==> src/rtl/mem_arbiter.sv <==
// Two-port round-robin arbiter in front of a single-port synchronous RAM.
// Each transaction: grant, WAIT_CYCLES of RAM access, then a one-cycle response.
module mem_arbiter #(
    parameter int unsigned WAIT_CYCLES = 2
) (
    input  logic       arb_clk,
    input  logic       arb_rst_n,
    input  logic       req0,
    input  logic       req1,
    input  logic       we0,
    input  logic       we1,
    input  logic [7:0] addr0,
    input  logic [7:0] addr1,
    input  logic [7:0] wdata0,
    input  logic [7:0] wdata1,
    output logic       gnt0,
    output logic       gnt1,
    output logic       done0,
    output logic       done1,
    output logic [7:0] rdata,
    output logic       busy,
    output logic [7:0] ram_addr,
    output logic [7:0] ram_wdata,
    output logic       ram_we,
    input  logic [7:0] ram_rdata
);

    if (WAIT_CYCLES < 1 || WAIT_CYCLES > 15) begin : g_bad_wait
        $error("mem_arbiter: WAIT_CYCLES must be 1..15");
    end

    localparam logic [3:0] WAIT_LD = 4'(WAIT_CYCLES);

    typedef enum logic [1:0] {
        IDLE,
        ACCESS,
        RESP
    } state_t;

    state_t     state_q, state_d;
    logic [3:0] cnt_q, cnt_d;
    logic       last_q, last_d;
    logic       owner_q, owner_d;
    logic       we_q, we_d;
    logic [7:0] addr_q, addr_d;
    logic [7:0] wdata_q, wdata_d;
    logic [7:0] rdata_q, rdata_d;
    logic       gnt0_q, gnt0_d;
    logic       gnt1_q, gnt1_d;
    logic       done0_q, done0_d;
    logic       done1_q, done1_d;
    logic       win;

    // Tie goes to the port that was not granted last.
    always_comb begin
        win = ~req0;
        if (req0 && req1) begin
            win = ~last_q;
        end
    end

    always_comb begin
        state_d = state_q;
        cnt_d   = cnt_q;
        last_d  = last_q;
        owner_d = owner_q;
        we_d    = we_q;
        addr_d  = addr_q;
        wdata_d = wdata_q;
        rdata_d = rdata_q;
        gnt0_d  = gnt0_q;
        gnt1_d  = gnt1_q;
        done0_d = done0_q;
        done1_d = done1_q;
        unique case (state_q)
            IDLE: begin
                if (req0 || req1) begin
                    state_d = ACCESS;
                    cnt_d   = WAIT_LD;
                    owner_d = win;
                    we_d    = win ? we1 : we0;
                    addr_d  = win ? addr1 : addr0;
                    wdata_d = win ? wdata1 : wdata0;
                    gnt0_d  = ~win;
                    gnt1_d  = win;
                end
            end
            ACCESS: begin
                cnt_d = cnt_q - 4'd1;
                if (cnt_q == 4'd1) begin
                    state_d = RESP;
                    if (!we_q) begin
                        rdata_d = ram_rdata;
                    end
                    done0_d = ~owner_q;
                    done1_d = owner_q;
                end
            end
            RESP: begin
                state_d = IDLE;
                last_d  = owner_q;
                gnt0_d  = 1'b0;
                gnt1_d  = 1'b0;
                done0_d = 1'b0;
                done1_d = 1'b0;
            end
            default: begin
                state_d = IDLE;
            end
        endcase
    end

    always_ff @(posedge arb_clk or negedge arb_rst_n) begin
        if (!arb_rst_n) begin
            state_q <= IDLE;
            cnt_q   <= '0;
            last_q  <= 1'b1;
            owner_q <= 1'b0;
            we_q    <= 1'b0;
            addr_q  <= '0;
            wdata_q <= '0;
            rdata_q <= '0;
            gnt0_q  <= 1'b0;
            gnt1_q  <= 1'b0;
            done0_q <= 1'b0;
            done1_q <= 1'b0;
        end else begin
            state_q <= state_d;
            cnt_q   <= cnt_d;
            last_q  <= last_d;
            owner_q <= owner_d;
            we_q    <= we_d;
            addr_q  <= addr_d;
            wdata_q <= wdata_d;
            rdata_q <= rdata_d;
            gnt0_q  <= gnt0_d;
            gnt1_q  <= gnt1_d;
            done0_q <= done0_d;
            done1_q <= done1_d;
        end
    end

    // RAM side decodes straight from state so reset clears it at once.
    assign busy      = (state_q != IDLE);
    assign ram_addr  = busy ? addr_q : 8'h00;
    assign ram_wdata = busy ? wdata_q : 8'h00;
    assign ram_we    = (state_q == ACCESS) && (cnt_q == WAIT_LD) && we_q;
    assign gnt0      = gnt0_q;
    assign gnt1      = gnt1_q;
    assign done0     = done0_q;
    assign done1     = done1_q;
    assign rdata     = rdata_q;

endmodule

==> config.mk <==
export PLATFORM = ihp-sg13g2
export DESIGN_NAME = mem_arbiter
export DESIGN_NICKNAME = d
export VERILOG_FILES = /design/src/rtl/mem_arbiter.sv
export SDC_FILE = /design/constraint.sdc
export NUM_CORES = 1
export LEC_CHECK = 0
export BUFFER_PORTS_ARGS = -buffer_cell sg13g2_buf_2
export CORE_MARGIN = 24
export CORE_UTILIZATION = 54
export CTS_CLUSTER_SIZE = 8
export DETAILED_ROUTE_END_ITERATION = 7
export PLACE_DENSITY = 0.87
export SLEW_MARGIN = 10
export SYNTH_ARGS = -nofsm -noshare
export SYNTH_HDL_FRONTEND = slang
export SYNTH_SLANG_ARGS = --single-unit
==> constraint.sdc <==
create_clock -name arb_clk -period 3.2 [get_ports arb_clk]
set_input_delay 0.32 -clock arb_clk [delete_from_list [all_inputs] [get_ports arb_clk]]
set_output_delay 0.32 -clock arb_clk [all_outputs]
set_load 0.02 [all_outputs]
Word-level counts from Yosys, hierarchy flattened

Cells that the tools add are included.
W data, S select, Z words.

Flip-flop bits (word level): 37
Input bits: 46
Logic and storage cells: 58

Add/sub/neg operators: 1
Eq/ne operators: 6
Mux-type cells: 19
Bitwise logic cells: 5
Reductions and logical operators: 15

Operators by type and width:

| kind                  | number |
|---|---|
| $mux W8               | 4 |
| $reduce_and A2 Y1     | 5 |
| $pmux W1 S2           | 4 |
| $pmux W4 S2           | 1 |
| $reduce_bool A2 Y1    | 4 |
| $mux W1               | 6 |
| $not A1 Y1            | 5 |
| $eq A4 B1 Y1 const B  | 1 |
| $eq A4 B2 Y1 const B  | 1 |
| $mux W2               | 2 |
| $mux W4               | 1 |
| $ne A2 B2 Y1 const B  | 2 |
| $pmux W2 S2           | 1 |
| $sub A4 B1 Y4 const B | 1 |
| $logic_and A1 B1 Y1   | 3 |
| $reduce_and A3 Y1     | 1 |
| $eq A2 B1 Y1 const B  | 1 |
| $eq A2 B2 Y1 const B  | 1 |
| $logic_not A2 Y1      | 1 |
| $logic_or A1 B1 Y1    | 1 |

Logic depth before layout (Yosys ltp)

Gate-level depths: netlist of run 1.

Depth after elaboration: 5
Depth in mapped cells: 5

Least setup slack after synthesis of run 1

No wires, ideal clock.

Kind: register to output
From: register state_q[0]
To: output port ram_addr[5]
Arrival: 794 ps
Setup slack: 2086 ps
Cell stages (with the launch flop): 5
Buffers on the path: 1
Cell sequence: dfrbpq_1 > nor2_1 > inv_1 > buf_1 > and2_1

Longest elaborated chain between the ends: 2

RTL lines:

| element                  | RTL line | text |
|---|---|---|
| start: declaration       | 40       | `state_t state_q, state_d;` |
| start signal: assignment | 128      | `state_q <= state_d;` |
| $reduce_bool A2 Y1       | 144      | `assign busy = (state_q != IDLE);` |
| net busy                 | 21       | `output logic busy,` |
| $mux W8                  | 145      | `assign ram_addr = busy ? addr_q : 8'h00;` |
| end: declaration         | 22       | `output logic [7:0] ram_addr,` |

The timed path passes the listed nets, and every way through them passes these cells.

Worst setup path in the final report of run 1

From: register state_q[0]
To: output port ram_addr[3]

Longest elaborated chain between the ends: 2

RTL lines:

| element            | RTL line |
|---|---|
| $reduce_bool A2 Y1 | 144 |
| $mux W8            | 145 |

No other way between the ends.

==> metrics, run 1 <==
number of global-route vias before repair=1,936; Nets=336; r2r startpoint=state_q[0]; DRC=0; Final Max Slew Viols=0; routed wl Metal3=3716 um; final setup fails=0; Congestion Overflow GR=0; die height=127.1 um; Worst setup SP type=flip-flop; Final Skew=0.003495 ns; starting density of the core=0.5683; register area=1813 um2; diode count=0; highest clock rate=563.0 MHz; crit end category=output pin; Die Width=127.1 um; fill cell count=272; max-cap violations=0; CP Launch Point=state_q[0]; core area=5951 um2; Finished Cell Area=4275 um2; Final Critical Period=1.776 ns; Worst path depth=6; Detail Route Antenna Nets=0; Power Dens Cells=448.8 nW/um2; peak supply drop=2.838 mV; area of the mapped netlist=3382 um2; Final Hold Vio Count=0; Util after Layout=0.7183; FF+latch count, synth=37; Worst Path Max Fanout=8; via count=1,822; Gate Count Post-Synth=195; Final period util=0.5551; area taken by multi-input logic gates=1399 um2; DIE AREA=16,160 um2; maximum clock insertion buffer count=2; ys flop type=dfrbpq_1; Avg Inst Size Synth=17.34 um2; Top Ports=76; number of buffers created by CTS=9; crit path to=ram_addr[3]; leading post-synthesis cells by cell area=dfrbpq_1, nand4_1, o21ai_1, mux2_1, nand3_1; # rows=20; CTS tree=built; largest net degree at the start of global routing=9; placed inst area=4128 um2; sequential share of the synthesized area=0.5360; syn nets=241; critical path buffer and inverter count=4; worst slew pin tran=0.4705 ns; worst skew pair latency=0.22 ns; FF-to-FF End=addr_q[4]; Clock Sinks=37; crit-path cells=nor2_1 > inv_1 > buf_1 > buf_1 > and2_1 > buf_2; Final WS setup=1.424 ns; first-pass GRT wire length=12,350 um; TAP cells=0; Slew headroom=0.8124; Pre-antenna DRT Iters=4; WL/cell=27.38 um; Pwr Total=1.918 mW; fraction of layout cells with a size suffix above 1=0.3024; Hold Worst Slack=0.2925 ns; Critical Path Max Stage Delay=0.27 ns; commonest cells after routing, fill and taps aside=buf_2, dfrbpq_1, nand4_1; initial drt markers=99; setup slack at placement=1.686 ns; Routed Metal2 length=4039 um; post-CTS setup buffer count=0; P_leak=133.4 nW; cell taking the most area after synthesis=dfrbpq_1; Hold-fix buffers, CTS=0; H-Tree Level Count=3; top-area cell type share of the netlist area=0.5360; WL final=7968 um; placed cells=279; HP Class=in -> reg; post-synthesis cell type count=22; CTS-repair resized insts=0; Clock transition at path regs=0.04 ns; delay-heaviest family, CP=buffers and inverters; Port Buf Inserts=75; r2r setup slk=1.80 ns; status=finished clean; Total GRT Usage=0.06964; Metal4 WL=212 um; synth warn=1; Critical-path top delay cell=nor2_1; CP required=2.88 ns; WP data arrival=1.46 ns; max-fanout violation count=0; Layout Area Growth over Synthesis=26.39%; Worst path most repeated cell=buf_1; Routability Congestion=0.5546; CTS root buf=buf_4; Final HPWL DP=6375 um; most common cell after layout, fill and taps aside=buf_2; Via-to-Cell Ratio=6.261; unrepaired setup endpoints after global routing=false; cell depth of the worst flop-to-flop path=6; setup TNS=0 ns; Cell Count, Final, Fillers Out=291; Crit Path Category=reg -> out; initial antenna violation count=0
worst min-delay path by stage:
| stage | startpoint | to | slack (ns) | cells after the start |
|---|---|---|---|---|
| floorplan | last_q | last_q | 0.27 | 2 |
| global placement | gnt0 | gnt0 | 0.29 | 2 |
| detailed placement | gnt1 | gnt1 | 0.29 | 2 |
| CTS | addr0[7] | addr_q[7] | 0.28 | 3 |
| global route | wdata0[4] | wdata_q[4] | 0.28 | 3 |
| finish | wdata0[4] | wdata_q[4] | 0.29 | 3 |
synthesized netlist by cell type, types with 2 or more instances:
cell type / number
nor2_1: 2
nand4_1: 34
nor4_1: 2
o21ai_1: 26
buf_1: 16
inv_1: 10
a21oi_1: 3
nand3_1: 19
and2_1: 18
nand2b_1: 4
nand2_1: 3
mux2_1: 12
dfrbpq_1: 37
final cells by class:
cell class              instances  share of cell area
flip-flops and latches         37              0.4240
clock inverters                 3            0.003820
clock buffers                   9             0.03056
multi-input cells             132              0.3272
repair buffers                100              0.2016
inverters                      10             0.01273
worst min-delay path, stage by stage:
cell and delay [ns]:
buf_2 0.06, nand4_1 0.04, nand3_1 0.05
registers in the layout (all words and copies together), names as in the netlist:
register / flops
gnt0: 1
wdata_q: 8
cnt_q: 4
done0: 1
last_q: 1
we_q: 1
addr_q: 8
owner_q: 1
gnt1: 1
state_q: 2
done1: 1
rdata: 8
logic make-up (layout without fill, tap and decap cells):
kind of cell           Yosys count  count (layout)  synth area share
multiplexers                    12              12           0.06438
flip-flops                      37              37            0.5360
AND/OR/NAND/NOR                 89              89            0.2645
buffers and inverters           26             122           0.05043
AO/OA/AOI/OAI                   31              31           0.08475
power by group:
| part | switching, mW | total, mW | internal [mW] |
|---|---|---|---|
| Clock | 0.100 | 0.206 | 0.106 |
| Combinational | 0.392 | 0.697 | 0.304 |
| Sequential | 0.0892 | 1.02 | 0.926 |
| Total | 0.582 | 1.92 | 1.34 |
routing by layer:
| layer | part of all wire | global-route usage | vias up |
|---|---|---|---|
| Metal4 | 0.027 | 0 | 0 |
| Metal1 | - | - | 942 |
| Metal2 | 0.51 | 0.1716 | 832 |
| Metal3 | 0.47 | 0.1136 | 48 |
| Metal5 | 0 | 0 | - |
(Power assumes the default switching activity.)
==> run 2: changes to the inputs <==
Settings changed: ABC_AREA set to 1, CORE_UTILIZATION 54 to 45, PLACE_DENSITY 0.87 to 0.77.
Clock period 3.2 ns to 1.52 ns, I/O delays scaled along.
==> run 2 against run 1 <==
Power grew 110%. Global-route usage decreased by 0.63 points. Via count decreased by 2.5%. Final area fell by 0.34%. Wire length rose by 0.39%. Register-to-register slack worse by 1.4 ns. Count of clock-buffer cells in the layout unchanged. Setup slack worse by 1.3 ns. Area after synthesis decreased by 0.21%. Final cell count increased by 9.3%. Synthesized cell count grew 12%. Clock skew about the same. Largest cell class unchanged.
==> metrics, run 2 <==
TAP cells=0 (unchanged); Routed Metal2 length=4620 um (+14%); Avg Inst Size Synth=15.41 um2 (-11%); initial drt markers=132 (+33%); initial antenna violation count=0 (unchanged); Detail Route Antenna Nets=0 (unchanged); largest net degree at the start of global routing=9 (unchanged); core area=7185 um2 (+21%); Worst path most repeated cell=buf_1; Hold-fix buffers, CTS=0 (unchanged); leading post-synthesis cells by cell area=dfrbpq_1, nand2_1, nand3_1, nand4_1, nor2b_1; count leader, synth=nand2_1; placed inst area=4113 um2 (-0.35%); setup TNS=0 ns (unchanged); register area=1813 um2 (unchanged); most common cell after layout, fill and taps aside=buf_2; starting density of the core=0.4697 (-0.09860); CTS tree=built; HP Class=in -> reg; Pre-antenna DRT Iters=4 (unchanged); Top Ports=76 (unchanged); Final period util=0.9149; DIE AREA=18,120 um2 (+12%); Final Hold Vio Count=0 (unchanged); fill cell count=402 (+48%); Routability Congestion=0.5392 (-2.8%); Worst Path Max Fanout=8 (unchanged); first-pass GRT wire length=12,380 um (+0.29%); Net Switching=1.272 mW (+120%); final setup fails=0 (unchanged); synth warn=1 (unchanged); top-area cell type share of the netlist area=0.5371 (+0.001147); Power Dens Cells=953.1 nW/um2 (+110%); Final Critical Period=1.391 ns; die height=134.6 um (+5.9%); crit-path cells=nor2_2 > buf_1 > buf_1 > buf_1 > nor2b_1 > buf_2; Clk pwr share=0.106 (about the same); WL final=7999 um (+0.39%); Metal4 WL=130 um (-39%); routed wl Metal3=3248 um (-13%); highest clock rate=719.1 MHz; Pwr Total=4.060 mW (+110%); DRC=0 (unchanged); CP required=1.37 ns (-1.51 ns); worst skew pair latency=0.23 ns (about the same); combinational share of power=0.373 (+0.010); maximum clock insertion buffer count=2 (unchanged); number of buffers created by CTS=9 (unchanged); Congestion Overflow GR=0 (unchanged); H-Tree Level Count=3 (unchanged); Final HPWL DP=6599 um (+3.5%); area taken by multi-input logic gates=1363 um2 (-2.6%); max-cap violations=0 (unchanged); CTS root buf=buf_4; ys flop type=dfrbpq_1; number of global-route vias before repair=1,900 (-1.9%); Switching Share=0.3133 (+0.01001); Clock transition at path regs=0.04 ns (about the same); Total GRT Usage=0.06331 (-0.006334); Slew headroom=0.8640 (+0.05166); Finished Cell Area=4260 um2 (-0.34%); Critical Path Max Stage Delay=0.21 ns (-0.06 ns); diode count=0 (unchanged); unrepaired setup endpoints after global routing=false; P_int=2.788 mW (+110%); Gate Count Post-Synth=219 (+12%); Via-to-Cell Ratio=5.588 (-11%); fraction of layout cells with a size suffix above 1=0.2862 (-0.01624); # rows=22 (+10%); Die Width=134.6 um (+5.9%); via count=1,777 (-2.5%); FF+latch count, synth=37 (unchanged); post-CTS setup buffer count=0 (unchanged); WP data arrival=1.24 ns (-0.22 ns); sequential share of the synthesized area=0.5371 (+0.001147); Nets=363 (+8.0%); Port Buf Inserts=75 (unchanged); Hold Worst Slack=0.1010 ns (-0.1915 ns); cell taking the most area after synthesis=dfrbpq_1; syn nets=265 (+10%); status=finished clean; P_leak=203.9 nW (+53%); Crit Path Category=reg -> out; Flop pwr share=0.521 (-0.008); Worst setup SP type=flip-flop; CTS-repair resized insts=0 (unchanged); Critical-path top delay cell=dfrbpq_1; area of the mapped netlist=3375 um2 (-0.21%); Final Skew=0.003143 ns (-0.0003516 ns); peak supply drop=6.600 mV (+130%); Clock Sinks=37 (unchanged); post-synthesis cell type count=19 (-14%); max-fanout violation count=0 (unchanged); crit end category=output pin; WL/cell=25.15 um (-8.1%); Layout Area Growth over Synthesis=26.24%; Final Max Slew Viols=0 (unchanged); worst slew pin tran=0.3409 ns (-0.1295 ns); commonest cells after routing, fill and taps aside=buf_2, nand2_1, nand3_1; most instantiated cells after synthesis=nand2_1, nand3_1, dfrbpq_1
==> run 2: changes by cell type after synthesis, moves of 4 or more <==
cell and delta:
mux2_1 -12, nand3_1 +20, nand2_1 +54, o21ai_1 -20, buf_1 -9, buf_2 +4, nor2b_1 +15, and2_1 -18
nand4_1 -9
==> run 2: final timing paths <==
path	startpoint	to	slack, ns	cells after the start
worst max-delay path	state_q[1]	ram_addr[3]	0.13	6
worst min-delay path	ram_rdata[7]	rdata[7]	0.10	3
worst max register to register	state_q[1]	addr_q[5]	0.36	6
worst min register to register	owner_q	last_q	0.28	1
max in group asynchronous	arb_rst_n	addr_q[3]	0.97	3
min in group asynchronous	arb_rst_n	rdata[5]	0.15	1
==> run 2: area by class of cell <==
class	count	area share
Multi-Input combinational cell	156	0.3198
Clock buffer	9	0.03066
Timing Repair Buffer	100	0.2027
Sequential cell	37	0.4255
Clock inverter	3	0.003833
Inverter	13	0.01746
==> run 2: cell families after synthesis <==
logic type,count (synthesis),synth area share
AOI/OAI and AO/OA,8,0.02151
xor gates and xnor gates,1,0.004301
buffers and inverters,26,0.05914
DFF,37,0.5371
and+or+nand+nor,147,0.3780
==> run 2: power by group through the flow <==
stage          logic [mW]  clock network, mW  registers (mW)
2_1_floorplan       0.900                  0            2.18
3_3_place_gp         1.50                  0            2.12
3_5_place_dp         1.53                  0            2.13
4_1_cts              1.54              0.443            2.12
5_1_grt              1.70              0.484            2.15
6_report             1.52              0.430            2.11
==> run 2: critical path, delay by kind of cell (launching register included) <==
family,cells,cell delay (ns)
simple gates,2,0.20
flops,1,0.21
buf+inv,4,0.59
==> run 2: through the flow <==
| stage | cells | setup WS (ns) | util |
|---|---|---|---|
| after CTS | 318 | 0.1297 | 0.5929 |
| after detailed placement | 306 | 0.3899 | 0.5725 |
| after floorplan | 219 | 0.6085 | - |
| after global placement | 306 | 0.4296 | 0.5725 |
| final | 318 | 0.1294 | 0.5929 |
| after global routing | 318 | 0.009954 | 0.5929 |
==> run 2: routing by layer <==
layer,GRT usage,share of wire
Metal5,0,0
Metal4,0,0.016
Metal3,0.09033,0.41
Metal2,0.1725,0.58
==> run 3: changes to the inputs <==
Settings changed: CORE_ASPECT_RATIO set to 0.8.
==> run 3 against run 2 <==
Critical path depth is the same. Via count increased by 1.9%. Die area increased by 0.28%. Final cell count is 0.31% lower. Sequential power about the same. Wire length down 2.4%. Final area decreased by 0.17%. Sequential share of layout area up 0.073 points. Sequential cell count unchanged. Critical endpoint is now ram_addr[7]. Largest cell class unchanged.
==> metrics, run 3 (synthesis gave the netlist of run 2 again) <==
fill cell count=390 (-3.0%); most common cell after layout, fill and taps aside=buf_2; Detail Route Antenna Nets=0 (unchanged); Layout Area Growth over Synthesis=26.02%; diode count=0 (unchanged); Routed Metal2 length=4393 um (-4.9%); Port Buf Inserts=75 (unchanged); Final Max Slew Viols=0 (unchanged); Final HPWL DP=6528 um (-1.1%); Final Skew=0.004937 ns (+0.001794 ns); number of buffers created by CTS=9 (unchanged); fraction of layout cells with a size suffix above 1=0.2871 (+0.0009027); maximum clock insertion buffer count=2 (unchanged); CTS tree=built; Final Critical Period=1.334 ns (-0.05608 ns); WP data arrival=1.18 ns (-0.06 ns); # rows=19 (-14%); Final period util=0.8780 (-0.03690); Slew headroom=0.8780 (+0.01400); Power Dens Cells=955.5 nW/um2 (+0.26%); Clock transition at path regs=0.04 ns (about the same); delay-heaviest family, CP=buffers and inverters; max-fanout violation count=0 (unchanged); die height=125.5 um (-6.8%); Nets=362 (-0.28%); DIE AREA=18,170 um2 (+0.28%); crit end category=output pin; Worst path most repeated cell=buf_1; highest clock rate=749.4 MHz (+4.2%); post-CTS setup buffer count=0 (unchanged); Congestion Overflow GR=0 (unchanged); max-cap violations=0 (unchanged); Top Ports=76 (unchanged); Worst Path Max Fanout=8 (unchanged); Clock Sinks=37 (unchanged); core area=6929 um2 (-3.6%); combinational share of power=0.371 (-0.002); Hold-fix buffers, CTS=0 (unchanged); final setup fails=0 (unchanged); Flop pwr share=0.521 (about the same); H-Tree Level Count=3 (unchanged); CTS-repair resized insts=0 (unchanged); cell depth of the worst flop-to-flop path=6 (unchanged); Finished Cell Area=4253 um2 (-0.17%); worst slew pin tran=0.3058 ns (-0.03511 ns); critical path buffer and inverter count=4 (unchanged); P_int=2.787 mW (about the same); Pre-antenna DRT Iters=4 (unchanged); Switching Share=0.3142 (+0.0009726); Total GRT Usage=0.06080 (-0.002503); WL/cell=24.62 um (-2.1%); Worst setup SP type=flip-flop; Critical Path Max Stage Delay=0.21 ns (about the same); HP Class=in -> reg; largest net degree at the start of global routing=9 (unchanged); Via-to-Cell Ratio=5.710 (+2.2%); TAP cells=0 (unchanged); Net Switching=1.277 mW (+0.40%); worst skew pair latency=0.23 ns (about the same); WL final=7806 um (-2.4%); peak supply drop=7.028 mV (+6.5%); Die Width=144.8 um (+7.6%); status=finished clean; routed wl Metal3=3311 um (+1.9%); Metal4 WL=101 um (-22%); P_leak=187.2 nW (-8.2%); Final Hold Vio Count=0 (unchanged); commonest cells after routing, fill and taps aside=buf_2, nand2_1, nand3_1; Clk pwr share=0.108 (+0.002); DRC=0 (unchanged); number of global-route vias before repair=1,888 (-0.63%); hold path depth=3 (unchanged); setup TNS=0 ns (unchanged); Crit Path Category=reg -> out; Critical-path top delay cell=dfrbpq_1; via count=1,810 (+1.9%); Worst path depth=6 (unchanged); crit-path cells=nor2_2 > buf_1 > buf_1 > buf_1 > nor2b_1 > buf_2; initial drt markers=81 (-39%); Routability Congestion=0.5305 (-1.6%); CP required=1.37 ns (about the same); initial antenna violation count=0 (unchanged); first-pass GRT wire length=12,230 um (-1.3%); starting density of the core=0.4870 (+0.01734); placed inst area=4106 um2 (-0.18%); CTS root buf=buf_4; unrepaired setup endpoints after global routing=false
## run 3: cell type report
cell class	count	area, um2	area share
Clock buffer	9	130.6	0.03072
Sequential cell	37	1813	0.4262
Timing Repair Buffer	99	856.4	0.2014
Clock inverter	3	16.33	0.003840
Multi-Input combinational cell	156	1363	0.3204
Inverter	13	74.39	0.01749
## run 3: power groups by stage
stage               Sequential [mW]  Combinational, mW  Clock, mW
floorplan                      2.18              0.900          0
global placement               2.13               1.50          0
detailed placement             2.13               1.53          0
CTS                            2.12               1.53      0.449
global route                   2.15               1.69      0.492
finish                         2.12               1.51      0.438
## run 3: final timing paths
check	from	endpoint	slack [ns]
hold reg to reg	owner_q	last_q	0.27
min in group asynchronous	arb_rst_n	addr_q[3]	0.15
setup / recovery	state_q[1]	ram_addr[7]	0.19
max in group asynchronous	arb_rst_n	wdata_q[4]	0.90
hold / removal	ram_rdata[4]	rdata[4]	0.10
setup reg to reg	state_q[1]	addr_q[1]	0.41
## run 3: through the flow
| step | hold slack [ns] | std cells | utilization | total power, mW | setup slack, ns |
|---|---|---|---|---|---|
| 4_1_cts | 0.09514 | 317 | 0.6138 | 4.096 | 0.1861 |
| 3_5_place_dp | 0.2625 | 305 | 0.5926 | 3.659 | 0.4241 |
| 2_1_floorplan | 0.2490 | 219 | - | 3.079 | 0.6085 |
| 3_3_place_gp | 0.2642 | 305 | 0.5926 | 3.630 | 0.4728 |
| 5_1_grt | 0.08780 | 317 | 0.6138 | 4.330 | 0.07149 |
| 6_report | 0.1049 | 317 | 0.6138 | 4.064 | 0.1855 |
## run 3: routing by layer
layer	track usage	vias up	share of wire
Metal2	0.1575	815	0.56
Metal5	0	-	0
Metal1	-	967	-
Metal3	0.09371	28	0.42
Metal4	0	0	0.013
## run 3: worst min-delay path: cells and delay by family
family | cells | cell delay [ns]
AND/OR/NAND/NOR | 2 | 0.09
buffers and inverters | 1 | 0.06
